[src/rtl/acc_seq_ctrl.sv]
// Fetch/decode/execute sequencer for the 8-bit accumulator datapath.
// Owns PC, IR, halt/fault status and the memory req/ack handshake with its timeout.
module acc_seq_ctrl #(
    parameter logic [3:0] RESET_PC = 4'h0,
    parameter int         TIMEOUT  = 15
) (
    input  logic       clk,
    input  logic       rst,
    output logic       mem_req,
    output logic       mem_we,
    output logic [3:0] mem_addr,
    input  logic [7:0] mem_rdata,
    input  logic       mem_ack,
    input  logic       acc_zero,
    output logic       acc_update,
    output logic [1:0] x_sel,
    output logic [1:0] alu_op,
    output logic [3:0] imm,
    output logic [3:0] pc,
    output logic [7:0] ir,
    output logic       halted,
    output logic       fault,
    output logic       illegal
);

    typedef enum logic [2:0] {
        ST_FETCH,
        ST_DECODE,
        ST_READ,
        ST_WRITE,
        ST_HALT
    } state_t;

    localparam logic [3:0] OP_NOP = 4'h0;
    localparam logic [3:0] OP_LDA = 4'h1;
    localparam logic [3:0] OP_ADD = 4'h2;
    localparam logic [3:0] OP_SUB = 4'h3;
    localparam logic [3:0] OP_AND = 4'h4;
    localparam logic [3:0] OP_STA = 4'h5;
    localparam logic [3:0] OP_JMP = 4'h6;
    localparam logic [3:0] OP_JZ  = 4'h7;
    localparam logic [3:0] OP_LDI = 4'h8;
    localparam logic [3:0] OP_HLT = 4'hF;

    localparam logic [1:0] XS_MEM = 2'b00;
    localparam logic [1:0] XS_ALU = 2'b01;
    localparam logic [1:0] XS_IMM = 2'b10;

    localparam logic [1:0] ALU_ADD  = 2'b00;
    localparam logic [1:0] ALU_SUB  = 2'b01;
    localparam logic [1:0] ALU_AND  = 2'b10;
    localparam logic [1:0] ALU_PASS = 2'b11;

    // Counter holds the number of wait cycles already spent on the current request.
    localparam int               CNT_W    = (TIMEOUT < 2) ? 1 : $clog2(TIMEOUT + 1);
    localparam logic [CNT_W-1:0] CNT_LAST = CNT_W'((TIMEOUT > 0) ? TIMEOUT - 1 : 0);
    localparam bit               TO_EN    = (TIMEOUT != 0);

    state_t           state_reg, state_next;
    logic [3:0]       pc_reg, pc_next;
    logic [7:0]       ir_reg, ir_next;
    logic [CNT_W-1:0] cnt_reg, cnt_next;
    logic             fault_reg, fault_next;

    logic [3:0] opcode;
    logic [3:0] operand;
    logic       bus_active;
    logic       timeout_hit;
    logic       opcode_undef;

    assign opcode       = ir_reg[7:4];
    assign operand      = ir_reg[3:0];
    assign bus_active   = (state_reg == ST_FETCH) || (state_reg == ST_READ) ||
                          (state_reg == ST_WRITE);
    assign opcode_undef = (opcode >= 4'h9) && (opcode <= 4'hE);
    // An ack in the final wait cycle still completes the request normally.
    assign timeout_hit  = TO_EN && bus_active && !mem_ack && (cnt_reg == CNT_LAST);

    always_comb begin
        state_next = state_reg;
        pc_next    = pc_reg;
        ir_next    = ir_reg;
        fault_next = fault_reg;
        cnt_next   = '0;

        case (state_reg)
            ST_FETCH: begin
                if (mem_ack) begin
                    ir_next    = mem_rdata;
                    pc_next    = pc_reg + 4'd1;
                    state_next = ST_DECODE;
                end
            end
            ST_DECODE: begin
                case (opcode)
                    OP_LDA, OP_ADD, OP_SUB, OP_AND: state_next = ST_READ;
                    OP_STA: state_next = ST_WRITE;
                    OP_HLT: state_next = ST_HALT;
                    OP_JMP: begin
                        pc_next    = operand;
                        state_next = ST_FETCH;
                    end
                    OP_JZ: begin
                        if (acc_zero) begin
                            pc_next = operand;
                        end
                        state_next = ST_FETCH;
                    end
                    default: state_next = ST_FETCH;
                endcase
            end
            ST_READ, ST_WRITE: begin
                if (mem_ack) begin
                    state_next = ST_FETCH;
                end
            end
            ST_HALT: state_next = ST_HALT;
            default: state_next = ST_FETCH;
        endcase

        if (timeout_hit) begin
            state_next = ST_HALT;
            fault_next = 1'b1;
        end

        if (TO_EN && bus_active && !mem_ack && (state_next == state_reg)) begin
            cnt_next = cnt_reg + CNT_W'(1);
        end
    end

    always_ff @(posedge clk) begin
        if (rst) begin
            state_reg <= ST_FETCH;
            pc_reg    <= RESET_PC;
            ir_reg    <= 8'h00;
            cnt_reg   <= '0;
            fault_reg <= 1'b0;
        end else begin
            state_reg <= state_next;
            pc_reg    <= pc_next;
            ir_reg    <= ir_next;
            cnt_reg   <= cnt_next;
            fault_reg <= fault_next;
        end
    end

    // Strobes are forced low while rst is high so a pending ack cannot load the accumulator.
    always_comb begin
        mem_req    = 1'b0;
        mem_we     = 1'b0;
        mem_addr   = pc_reg;
        acc_update = 1'b0;
        x_sel      = XS_MEM;
        alu_op     = ALU_PASS;
        illegal    = 1'b0;

        if (!rst) begin
            case (state_reg)
                ST_FETCH: begin
                    mem_req  = 1'b1;
                    mem_addr = pc_reg;
                end
                ST_DECODE: begin
                    if (opcode == OP_LDI) begin
                        acc_update = 1'b1;
                        x_sel      = XS_IMM;
                    end
                    illegal = opcode_undef;
                end
                ST_READ: begin
                    mem_req  = 1'b1;
                    mem_addr = operand;
                    if (mem_ack) begin
                        acc_update = 1'b1;
                        case (opcode)
                            OP_ADD: begin
                                x_sel  = XS_ALU;
                                alu_op = ALU_ADD;
                            end
                            OP_SUB: begin
                                x_sel  = XS_ALU;
                                alu_op = ALU_SUB;
                            end
                            OP_AND: begin
                                x_sel  = XS_ALU;
                                alu_op = ALU_AND;
                            end
                            default: x_sel = XS_MEM;
                        endcase
                    end
                end
                ST_WRITE: begin
                    mem_req  = 1'b1;
                    mem_we   = 1'b1;
                    mem_addr = operand;
                end
                default: mem_req = 1'b0;
            endcase
        end
    end

    assign imm    = ir_reg[3:0];
    assign pc     = pc_reg;
    assign ir     = ir_reg;
    assign halted = (state_reg == ST_HALT);
    assign fault  = fault_reg;

endmodule

[config.mk]
export PLATFORM = asap7
export DESIGN_NAME = acc_seq_ctrl
export DESIGN_NICKNAME = d
export VERILOG_FILES = /design/src/rtl/acc_seq_ctrl.sv
export SDC_FILE = /design/constraint.sdc
export NUM_CORES = 1
export LEC_CHECK = 0
export BUFFER_PORTS_ARGS = -buffer_cell BUFx2_ASAP7_75t_R
export CAP_MARGIN = 20
export CORE_ASPECT_RATIO = 1.25
export CORE_MARGIN = 1.5
export CORE_UTILIZATION = 45
export CORNER = TC
export CTS_CLUSTER_DIAMETER = 15
export DETAILED_ROUTE_END_ITERATION = 8
export PLACE_DENSITY = 0.69
export SLEW_MARGIN = 20
export SYNTH_ARGS = -nofsm -noshare
export SYNTH_HDL_FRONTEND = slang
export SYNTH_SLANG_ARGS = --single-unit
[constraint.sdc]
# times in ps, capacitances in fF
create_clock -name clk -period 525 [get_ports clk]
set_input_delay 52.5 -clock clk [delete_from_list [all_inputs] [get_ports clk]]
set_output_delay 52.5 -clock clk [all_outputs]
set_load 1 [all_outputs]
==> impl_metrics.env, run 1 <==
export IMPL_synth_fp_nets=166
export IMPL_drc=0
export IMPL_setup_viol=0
export IMPL_skew_ps=5.36
export IMPL_highest_layer="M5"
export IMPL_cp_required_ps=473
export IMPL_worst_pin_slew_ps=188
export IMPL_gp_congestion=0.508
export IMPL_cts_resized=0
export IMPL_wl_m3_um=195
export IMPL_syn_inst=154
export IMPL_yosysSeqAreaShare_pct=32.2
export IMPL_track_usage_pct=5.29
export IMPL_first_pass_iters=3
export IMPL_hold_viol=0
export IMPL_totalPowerFinal_mw=0.102
export IMPL_hold_buffers=0
export IMPL_clk_latency_ps=48
export IMPL_regArea_um2=5.83
export IMPL_cts_tree="done"
export IMPL_slew_headroom_pct=41.2
export IMPL_drt_wl_total_um=392
export IMPL_syn_area_per_cell_um2=0.118
export IMPL_numPortBuffers=41
export IMPL_fin_crit_ps=362
export IMPL_num_vias=1441
export IMPL_wl_per_cell_um=1.67
export IMPL_cts_buffers=3
export IMPL_grt_overflow_total=0
export IMPL_yosys_register_bits=20
export IMPL_ys_top_cells_by_count="INVx1 (22), DFFHQNx1 (20), NAND2x1 (16)"
export IMPL_grt_max_degree=24
export IMPL_hpwl_um=317
export IMPL_htree_levels=1
export IMPL_fillers=229
export IMPL_synthArstFlopShare_pct=0
export IMPL_num_antenna_cells=0
export IMPL_vdd_drop_max_uv=2520
export IMPL_core_region_area_um2=37.9
export IMPL_wirelength_m2_um=147
export IMPL_ys_top_cells_by_area="DFFHQNx1 (32%), NAND2x1 (7.7%), OA211x2 (7.7%)"
export IMPL_power_frac_comb_pct=25.9
export IMPL_die_area_um2=87.5
export IMPL_largest_register_ffs=8
export IMPL_rrSetupSlack_ps=194
export IMPL_slew_viol_final=0
export IMPL_drive_gt1_share_pct=41.6
export IMPL_pwr_density_cell_mw_per_mm2=4720
export IMPL_rows=25
export IMPL_cts_setup_buffers=0
export IMPL_area_growth_syn_to_layout_pct=18.9
export IMPL_outcome="completed"
export IMPL_grt_pass1_vias=1332
export IMPL_multiInputGateArea_um2=9.94
export IMPL_initial_core_util_pct=47.8
export IMPL_startpoint_type="flop"
export IMPL_drt_iter0_drc=31
export IMPL_cp_max_fo=13
export IMPL_synth_top_area_share_pct=32.2
export IMPL_yosysMostFrequentCell="INVx1"
export IMPL_yosys_cell_types_count=27
export IMPL_worstHoldPathType="input port to flop"
export IMPL_cts_root_buf="BUFx2"
export IMPL_finalSetupTns_ps=0
export IMPL_crit_path_end_kind="primary output"
export IMPL_ys_warnings_count=1
export IMPL_synth_top_area_cell="DFFHQNx1"
export IMPL_io_pins=42
export IMPL_netlist_area_um2=18.1
export IMPL_numClockSinks=20
export IMPL_drv_cap=0
export IMPL_fp_dieH_um=10.1
export IMPL_ant_nets=0
export IMPL_power_frac_seq_pct=52.5
export IMPL_finalCritPeriodShare_pct=69.0
export IMPL_cp_data_arrival_time_ps=310
export IMPL_cts_clk_slew_worst_paths_ps=39
export IMPL_via_per_inst=6.13
export IMPL_max_freq_mhz=2760
export IMPL_synth_ff_type="DFFHQNx1"
export IMPL_fin_nets=198
export IMPL_rsz0062_at_grt="false"
export IMPL_path_class="flop to primary output"
export IMPL_die_x_um=8.67
export IMPL_p_leak_nw=18.7
export IMPL_internal_power_mw=0.0693
export IMPL_sw_frac_of_total_pct=31.8
export IMPL_grt_pass1_wl_um=608
export IMPL_wl_m4_um=30
export IMPL_cts_buffer_depth=2
export IMPL_p_clk_share_pct=21.5
export IMPL_p_sw_mw=0.0323
-- stage by stage --
step | hold slack, ps | area [µm²] | util (%) | setup slack, ps | cells
after floorplan | 51.8 | 18.1 | - | 267 | 154
after global placement | 54.1 | 21.2 | 56.0 | 184 | 231
after detailed placement | 54.2 | 21.2 | 56.0 | 183 | 231
after CTS | 16.3 | 21.5 | 56.8 | 163 | 235
after global routing | 14.7 | 21.5 | 56.8 | 150 | 235
final | 16.2 | 21.5 | 56.8 | 163 | 235
-- routing by layer --
layer | up-vias | GRT usage, %
M3 | 73 | 11.2
M6 | 0 | 0
M5 | 0 | 2.09
M1 | 590 | -
M7 | - | 0
M4 | 24 | 2.15
M2 | 754 | 10.2
-- final timing paths --
path,startpoint,endpoint,depth (start not counted)
worst max-delay path,state_reg[1],alu_op[0],5
worst min-delay path,rst,state_reg[2],2
worst max register to register,state_reg[2],pc[0],4
worst min register to register,fault,fault,1
-- kinds of logic (layout without fill, tap and decap cells) --
family                 count (synthesis)  in the layout  synth area share (%)
AO/OA/AOI/OAI                         36             36                  22.2
XOR/XNOR                               4              4                  3.54
buffers and inverters                 37             68                  12.9
flip-flops                            20             20                  32.2
AND/OR/NAND/NOR                       57             57                  29.1
-- layout by cell type (no fill, tap or decap), types with 2 or more instances in the layout --
cell      Yosys  routed
BUFx2         8      44
AO21x1        6       6
AND5x1        3       3
AO221x1       2       2
OAI21x1       2       2
AOI21x1       4       4
AND2x2        6       6
OR5x1         3       3
OA211x2      12      12
OA21x2        6       6
INVx1        22      22
AND4x1        5       5
NOR2x1        6       6
DFFHQNx1     20      20
AO32x1        2       2
OR4x1         3       3
NAND2x1      16      16
AO22x1        2       2
XOR2x2        2       2
OR3x1         5       5
OR2x2         3       3
AND3x1        7       7
XNOR2x2       2       2
-- critical path: stages (launching register included) --
cell      delay (ps)
DFFHQNx1          80
INVx2             30
AND3x1            69
AND5x1            54
INVx1              9
BUFx2             19
-- power groups by stage --
stage | Combinational, mW | Clock (mW) | Sequential [mW]
2_1_floorplan | 0.0230 | 0 | 0.0533
3_5_place_dp | 0.0265 | 0 | 0.0554
3_3_place_gp | 0.0262 | 0 | 0.0554
4_1_cts | 0.0266 | 0.0220 | 0.0534
6_report | 0.0264 | 0.0219 | 0.0534
5_1_grt | 0.0277 | 0.0234 | 0.0537
-- cell type report --
cell class                      count  area share [%]
Sequential cell                    20            27.1
Multi-Input combinational cell     97            46.2
Timing Repair Buffer               41            13.9
Clock buffer                        3            1.02
Clock inverter                      1           0.339
Inverter                           23            4.74
Tap cell                           50            6.77
Power figures use the tool's default switching activity.
==> run 2: changes to the inputs <==
--- a/config.mk
+++ b/config.mk
@@ -5,6 +5,7 @@
 export SDC_FILE = /design/constraint.sdc
 export NUM_CORES = 1
 export LEC_CHECK = 0
+export ABC_AREA = 1
 export BUFFER_PORTS_ARGS = -buffer_cell BUFx2_ASAP7_75t_R
 export CAP_MARGIN = 20
 export CORE_ASPECT_RATIO = 1.25
@@ -13,7 +14,7 @@
 export CORNER = TC
 export CTS_CLUSTER_DIAMETER = 15
 export DETAILED_ROUTE_END_ITERATION = 8
-export PLACE_DENSITY = 0.69
+export PLACE_DENSITY = 0.68
 export SLEW_MARGIN = 20
 export SYNTH_ARGS = -nofsm -noshare
 export SYNTH_HDL_FRONTEND = slang
==> constraint.sdc (replaced) <==
# times in ps, capacitances in fF
create_clock -name clk -period 340 [get_ports clk]
set_input_delay 34 -clock clk [delete_from_list [all_inputs] [get_ports clk]]
set_output_delay 34 -clock clk [all_outputs]
set_load 1 [all_outputs]
==> run 2 against run 1 <==
Net effect:
- utilization fell by 0.74 points
- die area rose by 6.6%
- first-iteration DRC count fell by 6.5%
- wire length rose by 3.8%
- setup slack got worse by 140 ps
- count of clock-buffer cells in the layout rose by 1
- via count rose by 1.8%
- synthesized area rose by 9.7%
- sequential share of layout area fell by 2.8 points
- clock power rose by 71%
- largest power group unchanged
==> impl_metrics.env, run 2 <==
export IMPL_io_pins=42
export IMPL_ys_warnings_count=1
export IMPL_cp_max_fo=8
export IMPL_power_frac_comb_pct=30.9
export IMPL_p_sw_mw=0.0583
export IMPL_cts_buffer_depth=2
export IMPL_syn_inst=167
export IMPL_die_area_um2=93.3
export IMPL_via_per_inst=5.66
export IMPL_crit_path_end_kind="primary output"
export IMPL_rows=27
export IMPL_ys_top_cells_by_area="DFFHQNx1 (29%), NOR2x1 (10%), OA21x2 (8.7%)"
export IMPL_setup_viol=0
export IMPL_path_class="flop to primary output"
export IMPL_num_antenna_cells=0
export IMPL_grt_pass1_vias=1455
export IMPL_startpoint_type="flop"
export IMPL_dpl_instance_area_um2=23.6
export IMPL_synth_top_area_cell="DFFHQNx1"
export IMPL_num_vias=1467
export IMPL_synth_top_area_share_pct=29.3
export IMPL_clk_latency_ps=48
export IMPL_ant_nets=0
export IMPL_outcome="completed"
export IMPL_yosysSeqAreaShare_pct=29.3
export IMPL_max_freq_mhz=3180
export IMPL_p_clk_share_pct=21.7
export IMPL_fp_dieH_um=10.4
export IMPL_cp_required_ps=306
export IMPL_grt_pass1_wl_um=664
export IMPL_pwr_density_cell_mw_per_mm2=7190
export IMPL_drive_gt1_share_pct=41.5
export IMPL_synth_fp_nets=179
export IMPL_grt_max_degree=16
export IMPL_yosys_register_bits=20
export IMPL_htree_levels=1
export IMPL_first_pass_iters=2
export IMPL_cts_tree="done"
export IMPL_slew_headroom_pct=73.0
export IMPL_drt_wl_total_um=407
export IMPL_largest_register_ffs=8
export IMPL_numClockSinks=20
export IMPL_layout_cells_most_common="BUFx2"
export IMPL_grt_overflow_total=0
export IMPL_synthArstFlopShare_pct=0
export IMPL_cp_data_arrival_time_ps=280
export IMPL_die_x_um=8.94
export IMPL_cts_buffers=3
export IMPL_internal_power_mw=0.115
export IMPL_finalSetupTns_ps=0
export IMPL_sw_frac_of_total_pct=33.7
export IMPL_drc=0
export IMPL_area_growth_syn_to_layout_pct=21.1
export IMPL_yosys_cell_types_count=27
export IMPL_cts_clk_slew_worst_paths_ps=37
export IMPL_power_frac_seq_pct=47.5
export IMPL_cts_root_buf="BUFx2"
export IMPL_fin_crit_ps=314
export IMPL_drv_cap=0
export IMPL_gp_congestion=0.501
export IMPL_vdd_drop_max_uv=3710
export IMPL_fin_area_um2=24.1
export IMPL_track_usage_pct=5.47
export IMPL_drt_iter0_drc=29
export IMPL_p_leak_nw=20.8
export IMPL_netlist_area_um2=19.9
export IMPL_totalPowerFinal_mw=0.173
export IMPL_worstHoldPathType="input port to flop"
export IMPL_fin_nets=218
export IMPL_synth_ff_type="DFFHQNx1"
export IMPL_yosysMostFrequentCell="NOR2x1"
export IMPL_initial_core_util_pct=46.3
export IMPL_hpwl_um=340
export IMPL_ys_top_cells_by_count="NOR2x1 (23), INVx1 (21), DFFHQNx1 (20)"
export IMPL_numPortBuffers=41
export IMPL_hold_viol=0
export IMPL_rsz0062_at_grt="false"
export IMPL_core_region_area_um2=42.9
export IMPL_wl_per_cell_um=1.57
export IMPL_skew_ps=3.68
export IMPL_hold_slack_ps=2.33
export IMPL_final_cell_mix="BUFx2 (46), NOR2x1 (23), INVx1 (21)"
export IMPL_finish_utilization_pct=56.1
export IMPL_finalCritPeriodShare_pct=92.4
export IMPL_slew_viol_final=0
export IMPL_worst_pin_slew_ps=86.5
export IMPL_syn_area_per_cell_um2=0.119
run 2: cell types whose count changed after synthesis, sizes merged, moves of 4 or more:
cell	before	now
NOR2	6	23
OA211	12	0
OA21	6	17
OAI21	2	11
AND4	5	0
NAND3	0	5
BUF	14	10
NOR3	0	4
run 2: worst paths after layout:
| path | startpoint | endpoint | slack [ps] | cells past startpoint |
|---|---|---|---|---|
| min reg2reg | fault | fault | 53 | 1 |
| max | state_reg[2] | acc_update | 26 | 5 |
| max reg2reg | state_reg[0] | pc[3] | 65 | 6 |
| min | mem_rdata[2] | ir[2] | 2 | 2 |
run 2: cell families (layout without fill, tap and decap cells):
family / count (synthesis) / after routing / share of synthesized area [%]
simple gates: 65 / 65 / 33.8
flops: 20 / 20 / 29.3
xor+xnor: 4 / 4 / 3.23
buf+inv: 36 / 74 / 11.2
compound gates: 42 / 42 / 22.4
run 2: routing by layer:
| metal | GRT usage (%) | wire [µm] |
|---|---|---|
| M2 | 10.7 | 157 |
| M3 | 12.2 | 209 |
| M4 | 1.47 | 24 |
| M5 | 1.90 | 16 |
| M6 | 0 | 0 |
| M7 | 0 | 0 |
run 2: stage by stage:
stage / instances / setup WS (ps)
global route: 259 / 12.9
finish: 259 / 25.7
CTS: 257 / 10.6
global placement: 253 / 68.9
floorplan: 167 / 100
detailed placement: 253 / 60.5
run 2: what timing repair did:
| action | in CTS | in global routing |
|---|---|---|
| gates resized for setup | 0 | 1 |
| setup endpoints to repair | 0 | 1 |
| setup buffers | 0 | 0 |
| endpoints found under the hold margin | 0 | 4 |
| hold buffers | 0 | 2 |
run 2: power by group through the flow:
stage	logic (mW)	clock network, mW	registers, mW
global route	0.0564	0.0400	0.0826
CTS	0.0538	0.0380	0.0822
finish	0.0534	0.0375	0.0821
global placement	0.0528	0	0.0851
floorplan	0.0428	0	0.0839
detailed placement	0.0536	0	0.0853
run 2: worst max-delay path, cell delays in order (launching register included):
cell and delay [ps]:
DFFHQNx2 91, NAND3x2 52, NOR2x1 22, AND2x2 26
AO21x1 21, BUFx2 19
run 2: layout make-up:
| type | instances | area (µm²) |
|---|---|---|
| Fill cell | 238 | 18.9 |
| Clock buffer | 4 | 0.335 |
| Inverter | 26 | 1.27 |
| Multi-Input combinational cell | 111 | 11.8 |
| Sequential cell | 20 | 5.85 |
| Timing Repair Buffer | 44 | 3.22 |
| Tap cell | 54 | 1.57 |
==> run 3: changes to the inputs <==
--- a/config.mk
+++ b/config.mk
@@ -10,11 +10,11 @@
 export CAP_MARGIN = 20
 export CORE_ASPECT_RATIO = 1.25
 export CORE_MARGIN = 1.5
-export CORE_UTILIZATION = 45
+export CORE_UTILIZATION = 35
 export CORNER = TC
 export CTS_CLUSTER_DIAMETER = 15
 export DETAILED_ROUTE_END_ITERATION = 8
-export PLACE_DENSITY = 0.68
+export PLACE_DENSITY = 0.55
 export SLEW_MARGIN = 20
 export SYNTH_ARGS = -nofsm -noshare
 export SYNTH_HDL_FRONTEND = slang
==> run 3 against run 2 <==
Net effect:
- critical path depth unchanged
- worst hold slack better by 0.40 ps
- power up 0.47%
- register-to-register slack better by 5 ps
- setup slack better by 0.23 ps
- flip-flop and latch count unchanged
- sequential power about the same
- utilization down 11 points
- critical endpoint unchanged
- largest power group unchanged
==> impl_metrics.env, run 3 (synthesis gave the netlist of run 2 again) <==
export IMPL_largest_register_ffs=8
export IMPL_drv_cap=0
export IMPL_finalCritPeriodShare_pct=92.4
export IMPL_wl_per_cell_um=1.55
export IMPL_outcome="completed"
export IMPL_clk_latency_ps=49
export IMPL_cts_root_buf="BUFx2"
export IMPL_track_usage_pct=4.68
export IMPL_p_leak_nw=21.2
export IMPL_fin_area_um2=24.6
export IMPL_pwr_density_cell_mw_per_mm2=7060
export IMPL_fp_dieH_um=11.4
export IMPL_hold_viol=0
export IMPL_htree_levels=1
export IMPL_skew_ps=5.26
export IMPL_crit_path_end_kind="primary output"
export IMPL_setup_viol=0
export IMPL_num_antenna_cells=0
export IMPL_path_class="flop to primary output"
export IMPL_die_x_um=9.74
export IMPL_cp_max_fo=8
export IMPL_wl_m3_um=213
export IMPL_rows=30
export IMPL_crit_slowest_cell="DFFHQNx2"
export IMPL_io_pins=42
export IMPL_fin_nets=223
export IMPL_regArea_um2=5.85
export IMPL_crit_chain="NAND3x2, NOR2x1, AND2x2, AO21x1, BUFx2"
export IMPL_area_growth_syn_to_layout_pct=23.8
export IMPL_gp_congestion=0.495
export IMPL_finalSetupTns_ps=0
export IMPL_cp_required_ps=306
export IMPL_wirelength_m2_um=153
export IMPL_cts_clk_slew_worst_paths_ps=35
export IMPL_max_freq_mhz=3180
export IMPL_grt_overflow_total=0
export IMPL_initial_core_util_pct=36.6
export IMPL_grt_busiest_layer="M3"
export IMPL_slew_viol_final=0
export IMPL_core_region_area_um2=54.2
export IMPL_final_cell_mix="BUFx2 (51), NOR2x1 (23), INVx1 (21)"
export IMPL_rsz0062_at_grt="false"
export IMPL_fin_crit_ps=314
export IMPL_numClockSinks=20
export IMPL_num_vias=1435
export IMPL_wl_m4_um=25
export IMPL_power_frac_seq_pct=47.2
export IMPL_cts_tree="done"
export IMPL_fillers=320
export IMPL_startpoint_type="flop"
export IMPL_cts_buffers=3
export IMPL_power_frac_comb_pct=31.2
export IMPL_critical_path_max_stage_delay_ps=90
export IMPL_cts_buffer_depth=2
export IMPL_slew_headroom_pct=73.3
export IMPL_cp_data_arrival_time_ps=280
export IMPL_use_m2_pct=8.44
export IMPL_vdd_drop_max_uv=1590
export IMPL_worst_pin_slew_ps=85.4
export IMPL_via_per_inst=5.31
export IMPL_die_area_um2=111
export IMPL_m4_usage_pct=1.67
export IMPL_worstHoldPathType="input port to flop"
export IMPL_p_clk_share_pct=21.6
export IMPL_multiInputGateArea_um2=11.8
export IMPL_ant_nets=0
export IMPL_numPortBuffers=41
export IMPL_drive_gt1_share_pct=42.9
export IMPL_path_buf_inv=1
export IMPL_cts_setup_buffers=0
export IMPL_layout_cells_most_common="BUFx2"
export IMPL_drt_iter0_drc=10
export IMPL_internal_power_mw=0.115
export IMPL_m3_usage_pct=10.3
export IMPL_hpwl_um=351
export IMPL_drt_wl_total_um=418
export IMPL_grt_pass1_wl_um=682
export IMPL_p_sw_mw=0.0584
export IMPL_first_pass_iters=2
export IMPL_grt_max_degree=16
export IMPL_drc=0
export IMPL_sw_frac_of_total_pct=33.6
export IMPL_dpl_instance_area_um2=23.7
export IMPL_grt_pass1_vias=1445
export IMPL_cp_top_family="simple AND/OR/NAND/NOR gates"
-- run 3: cell types whose count changed in the layout (fill, tap and decap cells not counted) --
| cell | before | now |
|---|---|---|
| BUFx2 | 46 | 51 |
-- run 3: final timing paths --
| check | start | endpoint | slack (ps) | cells past startpoint |
|---|---|---|---|---|
| setup / recovery | state_reg[2] | acc_update | 26 | 5 |
| hold reg to reg | fault | fault | 53 | 1 |
| hold / removal | rst | fault | 3 | 2 |
| setup reg to reg | state_reg[0] | pc[3] | 70 | 6 |
-- run 3: repair_timing --
action	4_1_cts	5_1_grt
hold buffers	0	7
endpoints found under the setup margin	0	1
gates resized for setup	0	1
hold endpoints to repair	0	7
-- run 3: layout make-up --
cell class / count / share of cell area, %
well taps: 60 / 7.11
repair buffers: 49 / 14.6
inverters: 26 / 5.16
flip-flops and latches: 20 / 23.8
multi-input cells: 111 / 48.0
clock buffers: 4 / 1.36
-- run 3: through the flow --
step / power (mW) / std cells / setup WS (ps) / hold WS [ps] / util [%]
finish: 0.174 / 270 / 26.0 / 2.73 / 45.3
global route: 0.180 / 270 / 13.0 / 1.12 / 45.3
CTS: 0.174 / 263 / 9.99 / 0.255 / 44.4
detailed placement: 0.139 / 259 / 62.4 / 53.9 / 43.8
global placement: 0.138 / 259 / 66.9 / 53.5 / 43.8
floorplan: 0.127 / 167 / 100 / 44.8 / -
-- run 3: per-layer routing --
layer / up-vias / part of all wire [%]
M7: - / 0
M6: 0 / 0
M5: 0 / 6.2
M4: 28 / 6.0
M3: 64 / 51
M2: 730 / 37
M1: 613 / -
-- run 3: power groups by stage --
stage / sequential, mW / clock, mW / combinational, mW
after floorplan: 0.0839 / 0 / 0.0428
after global placement: 0.0852 / 0 / 0.0533
after detailed placement: 0.0853 / 0 / 0.0535
after CTS: 0.0822 / 0.0383 / 0.0537
after global routing: 0.0827 / 0.0399 / 0.0576
final: 0.0821 / 0.0375 / 0.0542
